### src/rtl/arb_pkg.sv
// Shared types for the request/grant arbitration protocol.
// Used by the arbiter, the requester and the benches.
//   NUM_CLIENTS : number of arbitration clients
//   req_state_t : requester channel state
package arb_pkg;

    localparam int NUM_CLIENTS = 2;

    typedef enum logic [1:0] {
        IDLE,
        REQ,
        OWN,
        RELEASE
    } req_state_t;

endpackage

### src/rtl/arb_req_chan.sv
// One requester channel: job queue counter, request FSM, wait/beat counters
// and single-cycle status pulses. All outputs are registered.
//   clk, rst     : clock, asynchronous active-high reset
//   start        : enqueue one job (pulse per job)
//   grant        : arbiter grant for this client
//   request      : request to the arbiter
//   done         : burst completed pulse
//   timeout_err  : job abandoned pulse
//   ovf          : start dropped, queue full pulse
//   bad_grant    : grant seen while IDLE or RELEASE pulse
//   pending      : queued job count
module arb_req_chan
    import arb_pkg::*;
#(
    parameter int unsigned BURST_LEN = 4,
    parameter int unsigned TIMEOUT   = 16,
    parameter int unsigned PEND_W    = 3
) (
    input  logic              clk,
    input  logic              rst,
    input  logic              start,
    input  logic              grant,
    output logic              request,
    output logic              done,
    output logic              timeout_err,
    output logic              ovf,
    output logic              bad_grant,
    output logic [PEND_W-1:0] pending
);

    localparam int unsigned WAIT_W = (TIMEOUT > 2) ? $clog2(TIMEOUT) : 1;
    localparam int unsigned BEAT_W = (BURST_LEN > 1) ? $clog2(BURST_LEN) : 1;
    localparam logic [WAIT_W-1:0] WAIT_LAST = WAIT_W'(TIMEOUT - 1);
    localparam logic [BEAT_W-1:0] BEAT_LAST = BEAT_W'(BURST_LEN - 1);

    req_state_t        state_q, state_d;
    logic [WAIT_W-1:0] wait_q, wait_d;
    logic [BEAT_W-1:0] beat_q, beat_d;
    logic [PEND_W-1:0] pend_d;
    logic              request_d, done_d, tmo_d, ovf_d, bad_d;
    logic              job_end;

    // State register and registered outputs
    always_ff @(posedge clk or posedge rst) begin
        if (rst) begin
            state_q     <= IDLE;
            wait_q      <= '0;
            beat_q      <= '0;
            pending     <= '0;
            request     <= 1'b0;
            done        <= 1'b0;
            timeout_err <= 1'b0;
            ovf         <= 1'b0;
            bad_grant   <= 1'b0;
        end else begin
            state_q     <= state_d;
            wait_q      <= wait_d;
            beat_q      <= beat_d;
            pending     <= pend_d;
            request     <= request_d;
            done        <= done_d;
            timeout_err <= tmo_d;
            ovf         <= ovf_d;
            bad_grant   <= bad_d;
        end
    end

    // Next-state, counters and pulse decode
    always_comb begin
        state_d = state_q;
        wait_d  = wait_q;
        beat_d  = beat_q;
        done_d  = 1'b0;
        tmo_d   = 1'b0;
        ovf_d   = 1'b0;
        pend_d  = pending;

        unique case (state_q)
            IDLE: begin
                wait_d = '0;
                beat_d = '0;
                if (pending != '0 || start) begin
                    state_d = REQ;
                end
            end
            REQ: begin
                if (grant) begin
                    state_d = OWN;
                    wait_d  = '0;
                    beat_d  = '0;
                end else if (wait_q == WAIT_LAST) begin
                    state_d = RELEASE;
                    tmo_d   = 1'b1;
                    wait_d  = '0;
                end else begin
                    wait_d = wait_q + WAIT_W'(1);
                end
            end
            OWN: begin
                if (grant) begin
                    if (beat_q == BEAT_LAST) begin
                        state_d = RELEASE;
                        done_d  = 1'b1;
                        beat_d  = '0;
                    end else begin
                        beat_d = beat_q + BEAT_W'(1);
                    end
                end else begin
                    // Preempted: job stays queued, burst restarts from zero
                    state_d = REQ;
                    beat_d  = '0;
                    wait_d  = '0;
                end
            end
            RELEASE: begin
                // One low cycle; with more work queued, pass through IDLE
                // without spending a cycle there so the gap stays at one.
                wait_d = '0;
                beat_d = '0;
                if (pending != '0 || start) begin
                    state_d = REQ;
                end else begin
                    state_d = IDLE;
                end
            end
            default: state_d = IDLE;
        endcase

        // Pending queue: simultaneous enqueue and consume cancel out
        job_end = done_d | tmo_d;
        if (start && !job_end) begin
            if (pending == {PEND_W{1'b1}}) begin
                ovf_d = 1'b1;
            end else begin
                pend_d = pending + PEND_W'(1);
            end
        end else if (!start && job_end && pending != '0) begin
            pend_d = pending - PEND_W'(1);
        end

        request_d = (state_d == REQ) || (state_d == OWN);
        bad_d     = grant && ((state_q == IDLE) || (state_q == RELEASE));
    end

endmodule

### src/rtl/arb_requester.sv
// Requester side of the two-client request/grant protocol: one independent
// arb_req_chan per client, bit i of every vector belongs to client i.
//   clk, rst     : clock, asynchronous active-high reset
//   start        : per-client job enqueue pulse
//   grant        : arbiter grant
//   request      : per-client request
//   done         : per-client burst-completed pulse
//   timeout_err  : per-client job-abandoned pulse
//   ovf          : per-client queue-full drop pulse
//   bad_grant    : per-client unexpected grant pulse
//   pending0/1   : queued job count for client 0/1
module arb_requester
    import arb_pkg::*;
#(
    parameter int unsigned BURST_LEN = 4,
    parameter int unsigned TIMEOUT   = 16,
    parameter int unsigned PEND_W    = 3
) (
    input  logic                   clk,
    input  logic                   rst,
    input  logic [NUM_CLIENTS-1:0] start,
    input  logic [NUM_CLIENTS-1:0] grant,
    output logic [NUM_CLIENTS-1:0] request,
    output logic [NUM_CLIENTS-1:0] done,
    output logic [NUM_CLIENTS-1:0] timeout_err,
    output logic [NUM_CLIENTS-1:0] ovf,
    output logic [NUM_CLIENTS-1:0] bad_grant,
    output logic [PEND_W-1:0]      pending0,
    output logic [PEND_W-1:0]      pending1
);

    logic [PEND_W-1:0] pend [NUM_CLIENTS];

    for (genvar i = 0; i < NUM_CLIENTS; i++) begin : g_chan
        arb_req_chan #(
            .BURST_LEN (BURST_LEN),
            .TIMEOUT   (TIMEOUT),
            .PEND_W    (PEND_W)
        ) u_chan (
            .clk         (clk),
            .rst         (rst),
            .start       (start[i]),
            .grant       (grant[i]),
            .request     (request[i]),
            .done        (done[i]),
            .timeout_err (timeout_err[i]),
            .ovf         (ovf[i]),
            .bad_grant   (bad_grant[i]),
            .pending     (pend[i])
        );
    end

    assign pending0 = pend[0];
    assign pending1 = pend[1];

endmodule

### config.mk
export PLATFORM = asap7
export DESIGN_NAME = arb_requester
export DESIGN_NICKNAME = d
export VERILOG_FILES = /design/src/rtl/arb_pkg.sv /design/src/rtl/arb_req_chan.sv /design/src/rtl/arb_requester.sv
export SDC_FILE = /design/constraint.sdc
export NUM_CORES = 1
export LEC_CHECK = 0
export ABC_AREA = 1
export BUFFER_PORTS_ARGS = -buffer_cell BUFx2_ASAP7_75t_R
export CAP_MARGIN = 5
export CORE_MARGIN = 2
export CORE_UTILIZATION = 50
export CORNER = BC
export CTS_BUF_LIST = BUFx8_ASAP7_75t_R
export CTS_CLUSTER_DIAMETER = 40
export CTS_CLUSTER_SIZE = 8
export DETAILED_ROUTE_END_ITERATION = 7
export PLACE_DENSITY_LB_ADDON = 0.05
export SYNTH_ARGS = -nofsm -noshare
export SYNTH_HDL_FRONTEND = slang
export SYNTH_SLANG_ARGS = --single-unit
### constraint.sdc
# times in ps, capacitances in fF
create_clock -name clk -period 507 [get_ports clk]
set_input_delay 101.4 -clock clk [delete_from_list [all_inputs] [get_ports clk]]
set_output_delay 101.4 -clock clk [all_outputs]
set_load 0.5 [all_outputs]
==> flow_metrics.tcl, run 1 <==
set metrics [dict create \
    status "complete, no violations" \
    portBuffers 21 \
    critical_path.startpoint_type "flip-flop" \
    cts_sinks 32 \
    clk_pin_slew_ps 11 \
    period_share_pct 44.23 \
    timing.fmax_ghz 4.460 \
    stdcell_count 297 \
    multi_input_area_um2 11.74 \
    gp_congestion 0.5513 \
    antenna_cells 0 \
    postCtsSetupBuffers 0 \
    synthFlopType "DFFASRHQNx1" \
    end_kind "output pin" \
    n_fill_cell 310 \
    max-vdd-ir-drop_uv 2267 \
    syn_area_um2 26.97 \
    holdWs_ps 51.03 \
    clk_path_buf_depth 2 \
    netlist_instances 196 \
    core_um2 51.18 \
    grt_pass1_wl_um 660 \
    htree_levels 2 \
    timing.setup.tns_ps 0 \
    crit_required_ps 406 \
    die_h_um 11.34 \
    setup_ws_ps 282.8 \
    post-route-min-period_ps 224.2 \
    dpl_cell_area_um2 30.50 \
    finalHoldViolCount 0 \
    hold_path.class "reg -> reg" \
    finClkSkew_ps 1.991 \
    yosys_warnings 1 \
    async_reset_ff_share_pct 100.0 \
    synth_seq_area_share_pct 44.97 \
    hold_buffers 0 \
    drcViolationCount 0 \
    die_w_um 11.34 \
    drive_above_1_share_pct 28.16 \
    design_area_um2 31.55 \
    seq_area_um2 12.13 \
    viasPerCell 5.434 \
    layout_common_cells "43 x INVx1, 32 x DFFASRHQNx1, 32 x TIEHIx1, 22 x NOR2x1, 21 x BUFx2" \
    rsz0062_at_grt "no" \
    dr_total_vias 1614 \
    avgRoutedWirePerCell_um 1.300 \
    final_common_cell "INVx1" \
    dp.cells 289 \
    ant_nets 0 \
    grt_use_total_pct 3.996 \
    path_max_fanout 4 \
    area_delta_synth_final_pct 16.97 \
    overflow 0 \
    ctsResizeCount 0 \
    p_total_mw 0.2841 \
    drt-m2-wl_um 162 \
    die_area_um2 128.7 \
    avgSynthCellArea_um2 0.1376 \
    ys_ff_latch 32 \
    maxCapViolCount 0 \
    initial_utilization_pct 52.71 \
    m3_length_um 174 \
    tightest_slew_ps 194.1 \
    place_ws_ps 266.3 \
    first_global_vias 1510 \
    final_core_utilization_pct 61.65 \
    path_class "reg -> out" \
    worstPathArrival_ps 123 \
    p_leak_nw 15.16 \
    clk_latency_ps 36 \
    synth_cell_type_count 29 \
    cts-buffers-inserted 5 \
    num_rows 26 \
    boundaryPins 22 \
    m4_length_um 34 \
    wl_um 386 \
    cts-root-buf "BUFx8" \
    finalSetupViolCount 0 \
    first_pass_iters 2 \
    drt_iter0_markers 45 \
    final_nets 250 \
    timing_max_transition_violations_final 0 \
    grt_start_max_net_pins 33 \
    cts_tree "built" \
    relSlewSlack_pct 39.34 \
    hpwlAfterDp_um 306.4 \
    powerDensity_nw_per_um2 9005 \
]
-- power breakdown --
part           internal (mW)  total, mW  switching [mW]
registers             0.0886      0.106          0.0173
clock network         0.0466     0.0821          0.0354
logic                 0.0467     0.0961          0.0494
-- synth_stat cells, drive strengths merged, types with 2 or more instances --
cell / instances / area share (%)
OA21: 2 / 0.76
OA211: 2 / 0.86
NAND2: 20 / 7.6
AO32: 7 / 3.0
NOR2: 26 / 9.3
OAI21: 5 / 2.2
AND3: 5 / 1.7
OR2: 2 / 0.65
INV: 47 / 8.1
XOR2: 4 / 2.4
AO21: 9 / 2.9
DFFASRHQN: 32 / 45
AND2: 11 / 3.6
NAND3: 7 / 5.6
BUF: 11 / 3.2
AO31: 2 / 1.7
-- registers in the layout, summed over array words and instances (netlist names) --
name                       count
g_chan.u_chan.pending          6
g_chan.u_chan.request          2
g_chan.u_chan.state_q          4
g_chan.u_chan.done             2
g_chan.u_chan.timeout_err      2
g_chan.u_chan.beat_q           4
g_chan.u_chan.wait_q           8
g_chan.u_chan.ovf              2
g_chan.u_chan.bad_grant        2
-- layout make-up --
type | count | area share (%)
repair buffers | 21 | 4.852
multi-input cells | 105 | 37.20
clock buffers | 5 | 2.773
tie cells | 32 | 4.436
well taps | 52 | 4.806
flip-flops and latches | 32 | 38.45
inverters | 47 | 6.932
clock inverters | 3 | 0.5545
-- layer usage --
metal  GRT usage (%)  share of wire (%)
M2             8.951                 42
M3             7.344                 45
M4             1.977                8.8
M5             1.311                3.9
M6                 0                  0
M7                 0                  0
-- kinds of logic (layout without fill, tap and decap cells) --
group / after synthesis / count (layout) / synth area share (%)
DFF: 32 / 32 / 44.97
other: 1 / 32 / 0.1622
AOI/OAI and AO/OA: 27 / 27 / 11.46
buffers and inverters: 58 / 76 / 11.35
and+or+nand+nor: 74 / 74 / 29.62
xor gates and xnor gates: 4 / 4 / 2.432
-- worst max-delay path: stages, from the launching register on --
cell and delay (ps):
DFFASRHQNx1 51, INVx1 19, BUFx2 17
-- worst paths after layout --
| path | from | endpoint | slack (ps) | cells after the start |
|---|---|---|---|---|
| max | g_chan[0].u_chan.pending[2] | pending0[2] | 283 | 2 |
| min | g_chan[0].u_chan.beat_q[1] | g_chan[0].u_chan.beat_q[1] | 51 | 2 |
| max reg2reg | g_chan[0].u_chan.state_q[1] | g_chan[0].u_chan.pending[0] | 313 | 6 |
| min reg2reg | g_chan[0].u_chan.beat_q[1] | g_chan[0].u_chan.beat_q[1] | 51 | 2 |
| max in group asynchronous | rst | g_chan[0].u_chan.beat_q[0] | 364 | 2 |
| min in group asynchronous | rst | g_chan[1].u_chan.pending[1] | 116 | 2 |
(Power assumes the default switching activity.)
==> inputs of run 2 (changes only) <==
clock period = 210 ps   (was 507 ps; I/O delays follow)
==> run 2 against run 1 <==
Clock skew shrank 0.41 ps. Non-clock buffer count grew 1. Cell area grew 0.55%. Utilization grew 0.34 points. Register-to-register slack lost 300 ps. Critical path depth grew 4. Flip-flop and latch count is the same. Worst hold slack lost 28 ps. Combinational power grew 140%. Clock power grew to 2.5 times the previous value. Sequential power grew 140%. Largest cell class unchanged. Highest routed layer unchanged.
==> flow_metrics.tcl, run 2 (same netlist as run 1, synthesis figures left out) <==
set metrics [dict create \
    status "complete, no violations" \
    grt_pass1_wl_um 669 \
    cts-buffers-inserted 5 \
    first_global_vias 1446 \
    crit_required_ps 231 \
    die_area_um2 128.7 \
    timing.fmax_ghz 5.162 \
    pwr-share-seq_pct 36.8 \
    period_share_pct 92.25 \
    cts_tree "built" \
    tightest_slew_ps 78.40 \
    dpl_cell_area_um2 30.59 \
    cts_sinks 32 \
    slowest_stage "DFFASRHQNx1" \
    avgRoutedWirePerCell_um 1.289 \
    rsz0062_at_grt "no" \
    worstPathArrival_ps 215 \
    finalHoldViolCount 0 \
    clk_latency_ps 35 \
    boundaryPins 22 \
    top_usage_layer "M2" \
    max-vdd-ir-drop_uv 5331 \
    postCtsSetupBuffers 0 \
    m4_usage_pct 1.690 \
    cts-root-buf "BUFx8" \
    swShare_pct 34.12 \
    path_class "reg -> reg" \
    final_common_cell "INVx1" \
    grt_use_total_pct 4.044 \
    wl_um 384 \
    powerDensity_nw_per_um2 21920 \
    relSlewSlack_pct 75.50 \
    htree_levels 2 \
    cp_top_family "flip-flops" \
    hpwlAfterDp_um 306.3 \
    cp-startpoint "g_chan[0].u_chan.state_q[1]" \
    use_m3_pct 7.223 \
    design_area_um2 31.73 \
    setup_ws_ps 16.29 \
    drt_iter0_markers 34 \
    internal_power_mw 0.4581 \
    cpMostUsedCell "NAND2x2" \
    maxCapViolCount 0 \
    top_register "g_chan.u_chan.wait_q" \
    area_delta_synth_final_pct 17.62 \
    ctsResizeCount 0 \
    post-route-min-period_ps 193.7 \
    dr_total_vias 1597 \
    gp_congestion 0.5472 \
    overflow 0 \
    hold_buffers 0 \
    antenna_cells 0 \
    first_pass_iters 2 \
    end_kind "flip-flop" \
    finalSetupViolCount 0 \
    largest_reg_flops 8 \
    grt_start_max_net_pins 33 \
    critical_path.startpoint_type "flip-flop" \
    holdWs_ps 23.27 \
    p_leak_nw 15.32 \
    final_nets 251 \
    finClkSkew_ps 1.582 \
    clk_pin_slew_ps 11 \
    die_w_um 11.34 \
    num_rows 26 \
    clk_path_buf_depth 2 \
    path_max_fanout 5 \
    cp_cell_sequence "NAND2x2, NOR2x2, NAND2x2, NAND3x1, OAI21x1, XOR2x2" \
    worstHoldStart "grant[1]" \
    drive_above_1_share_pct 28.05 \
    initial_utilization_pct 52.71 \
    drcViolationCount 0 \
    power_frac_clock_pct 29.9 \
    place_ws_ps 18.88 \
    hold_path.class "in -> reg" \
    viasPerCell 5.359 \
    power.switching_mw 0.2372 \
    ant_nets 0 \
    core_um2 51.18 \
    die_h_um 11.34 \
    portBuffers 21 \
    layout_common_cells "44 x INVx1, 32 x DFFASRHQNx1, 32 x TIEHIx1, 22 x NOR2x1, 21 x BUFx2" \
    timing_max_transition_violations_final 0 \
    reg_top3 "g_chan.u_chan.wait_q (8), g_chan.u_chan.pending (6)" \
    timing.rr.start "g_chan[0].u_chan.state_q[1]" \
    grtUsagem2_pct 9.478 \
    pwr-share-comb_pct 33.3 \
    critPathBufInv 0 \
    timing.setup.tns_ps 0 \
    worst_path_largest_cell_delay_ps 65 \
]
==> run 2: changes by cell type in the layout (fill, tap and decap cells not counted), sizes merged <==
cell,delta
BUF,+2
INV,-1
==> run 2: final cells by class <==
type                       count  area [um2]
multi-input combinational    105       11.74
timing repair buffer          22       1.618
tap                           52       1.516
sequential                    32       12.13
clock inverter                 2     0.08748
inverter                      47       2.187
fill                         307       19.45
clock buffer                   6       1.050
tie                           32       1.400
==> run 2: power groups by stage <==
| stage | clock network [mW] | logic (mW) | registers (mW) |
|---|---|---|---|
| 2_1_floorplan | 0 | 0.200 | 0.255 |
| 3_3_place_gp | 0 | 0.232 | 0.259 |
| 3_5_place_dp | 0 | 0.233 | 0.259 |
| 4_1_cts | 0.212 | 0.233 | 0.256 |
| 5_1_grt | 0.220 | 0.244 | 0.258 |
| 6_report | 0.208 | 0.231 | 0.256 |
==> run 2: final timing paths <==
check	slack, ps	cells after the start	to
hold / removal	23	2	g_chan[1].u_chan.bad_grant
max in group asynchronous	159	3	g_chan[0].u_chan.beat_q[0]
hold reg to reg	51	2	g_chan[1].u_chan.wait_q[1]
setup / recovery	16	6	g_chan[0].u_chan.pending[0]
setup reg to reg	16	6	g_chan[0].u_chan.pending[0]
min in group asynchronous	30	3	g_chan[1].u_chan.ovf
==> run 2: layer usage <==
layer	wire length, um	vias up	part of all wire (%)
M1	-	654	-
M2	162	884	42
M3	180	45	47
M4	27	14	7.0
M5	14	0	3.6
M6	0	0	0
M7	0	-	0
==> run 2: per-stage QoR <==
stage / power [mW] / cells / utilization (%)
after global placement: 0.4912 / 290 / 59.77
after global routing: 0.7230 / 298 / 61.99
after CTS: 0.7005 / 298 / 61.99
after floorplan: 0.4556 / 227 / -
after detailed placement: 0.4921 / 290 / 59.77
final: 0.6953 / 298 / 61.99
==> inputs of run 3 (changes only) <==
clock period = 160 ps   (was 210 ps; I/O delays follow)
==> run 3 against run 2 <==
The run now ends with setup timing unresolved. Power up 39%. First-iteration DRC count down 12%. Via count up 11%. Register-to-register slack worse by 27 ps. Final cell count up 12%. Sequential share of layout area down 3.7 points. Clock power up 26%. Sequential power up 23%. Clock skew down 0.072 ps. Cell area up 11%. Critical path type unchanged. Critical endpoint unchanged. Largest cell class unchanged. Largest power group is now combinational cells. Highest routed layer unchanged.
==> flow_metrics.tcl, run 3 (same netlist as run 1, synthesis figures left out) <==
set metrics [dict create \
    design_area_um2 35.17 \
    critical_path.startpoint_type "flip-flop" \
    failed_checks "setup timing" \
    clk_latency_ps 36 \
    max-vdd-ir-drop_uv 5647 \
    crit_required_ps 182 \
    wl_um 425 \
    area_delta_synth_final_pct 30.38 \
    layout_common_cells "42 x INVx1, 35 x BUFx3, 32 x DFFASRHQNx1, 32 x TIEHIx1, 22 x NOR2x1" \
    hpwlAfterDp_um 335.9 \
    swShare_pct 35.13 \
    cts_sinks 32 \
    gp_congestion 0.5598 \
    pwr-share-seq_pct 32.7 \
    dpl_cell_area_um2 33.78 \
    worstPathArrival_ps 193 \
    status "finished with violations" \
    period_share_pct 107.0 \
    m3_length_um 209 \
    antenna_cells 0 \
    power_frac_clock_pct 27.2 \
    clk_path_buf_depth 2 \
    drt-m2-wl_um 172 \
    timing_max_transition_violations_final 0 \
    num_rows 26 \
    viasPerCell 5.321 \
    dr_total_vias 1772 \
    path_class "reg -> reg" \
    finClkSkew_ps 1.510 \
    powerDensity_nw_per_um2 27440 \
    stdcell_count 333 \
    end_kind "flip-flop" \
    p_leak_nw 19.48 \
    place_ws_ps -9.250 \
    relSlewSlack_pct 77.50 \
    first_global_vias 1681 \
    drt_iter0_markers 30 \
    htree_levels 2 \
    initial_utilization_pct 52.71 \
    final_common_cell "INVx1" \
    overflow 0 \
    largest_reg_flops 8 \
    grt_pass1_wl_um 723 \
    internal_power_mw 0.6258 \
    die_w_um 11.34 \
    cts_tree "built" \
    top_register "g_chan.u_chan.wait_q" \
    first_pass_iters 3 \
    clk_pin_slew_ps 11 \
    power.switching_mw 0.3390 \
    cts-root-buf "BUFx8" \
    m4_length_um 29 \
    setup_ws_ps -11.12 \
    avgRoutedWirePerCell_um 1.276 \
    portBuffers 21 \
    grt_start_max_net_pins 33 \
    die_area_um2 128.7 \
    post-route-min-period_ps 171.1 \
    rsz0062_at_grt "yes" \
    reg_top3 "g_chan.u_chan.wait_q (8), g_chan.u_chan.pending (6)" \
    boundaryPins 22 \
    highest_layer "M5" \
    finalHoldViolCount 0 \
    pwr-share-comb_pct 40.1 \
    path_max_fanout 5 \
    core_um2 51.18 \
    drcViolationCount 0 \
    tightest_slew_ps 72.01 \
    finalSetupViolCount 6 \
    final_nets 286 \
    hold_path.class "in -> reg" \
    timing.fmax_ghz 5.844 \
    grt_use_total_pct 4.416 \
    die_h_um 11.34 \
    drive_above_1_share_pct 38.08 \
    dp.cells 322 \
    maxCapViolCount 0 \
    ant_nets 0 \
    cts-buffers-inserted 5 \
]
## run 3: cell count changes in the layout (fill, tap and decap cells not counted), sizes merged
cell / delta
BUF: +34
INV: +1
## run 3: worst paths after layout
path                                        startpoint                           to  slack (ps)  cells past startpoint
setup / recovery           g_chan[0].u_chan.state_q[1]  g_chan[0].u_chan.pending[0]         -11                      7
hold / removal                                grant[1]   g_chan[1].u_chan.bad_grant          13                      2
setup reg to reg           g_chan[0].u_chan.state_q[1]  g_chan[0].u_chan.pending[0]         -11                      7
hold reg to reg             g_chan[0].u_chan.wait_q[3]  g_chan[0].u_chan.state_q[1]          58                      2
max in group asynchronous                          rst   g_chan[1].u_chan.bad_grant         121                      3
min in group asynchronous                          rst     g_chan[0].u_chan.request          21                      3
## run 3: final cells by class
| type | count | area, um2 |
|---|---|---|
| fill | 305 | 16.01 |
| clock buffer | 5 | 0.8748 |
| tap | 52 | 1.516 |
| multi-input combinational | 105 | 12.12 |
| inverter | 47 | 2.216 |
| tie | 32 | 1.400 |
| timing repair buffer | 57 | 4.739 |
| clock inverter | 3 | 0.1750 |
| sequential | 32 | 12.13 |
## run 3: power by group through the flow
stage          logic [mW]  registers (mW)  clock network [mW]
2_1_floorplan       0.265           0.336                   0
6_report            0.387           0.316               0.262
5_1_grt             0.406           0.319               0.276
3_5_place_dp        0.383           0.321                   0
4_1_cts             0.384           0.317               0.264
3_3_place_gp        0.382           0.320                   0
## run 3: layer usage
metal  track usage [%]  up-vias
M1                   -      724
M2               9.296      973
M3               8.925       58
M4               1.754       17
M5               1.508        0
M6                   0        0
M7                   0        -
## run 3: metrics by stage
stage / setup TNS, ps / hold slack [ps] / utilization (%) / power (mW)
detailed placement: -29.40 / 51.49 / 66.01 / 0.7044
finish: -46.06 / 13.42 / 68.72 / 0.9648
global placement: -22.10 / 51.49 / 66.01 / 0.7017
global route: -80.95 / 13.10 / 68.72 / 1.001
floorplan: -58.56 / 31.33 / - / 0.6005
CTS: -42.76 / 13.29 / 68.06 / 0.9647
## run 3: critical path: stages (launching register included)
cell and delay (ps):
DFFASRHQNx1 42, BUFx6f 19, NAND2x2 11, NOR2x2 11
NAND2x2 13, NAND3x1 11, OAI21x1 20, XOR2x2 29
## run 3: what timing repair did
action | CTS | global route
resized for setup | 0 | 2
hold buffers | 0 | 0
pin swaps | 2 | 4
cloned | 0 | 0
setup endpoints to repair | 5 | 7
setup buffers | 0 | 3
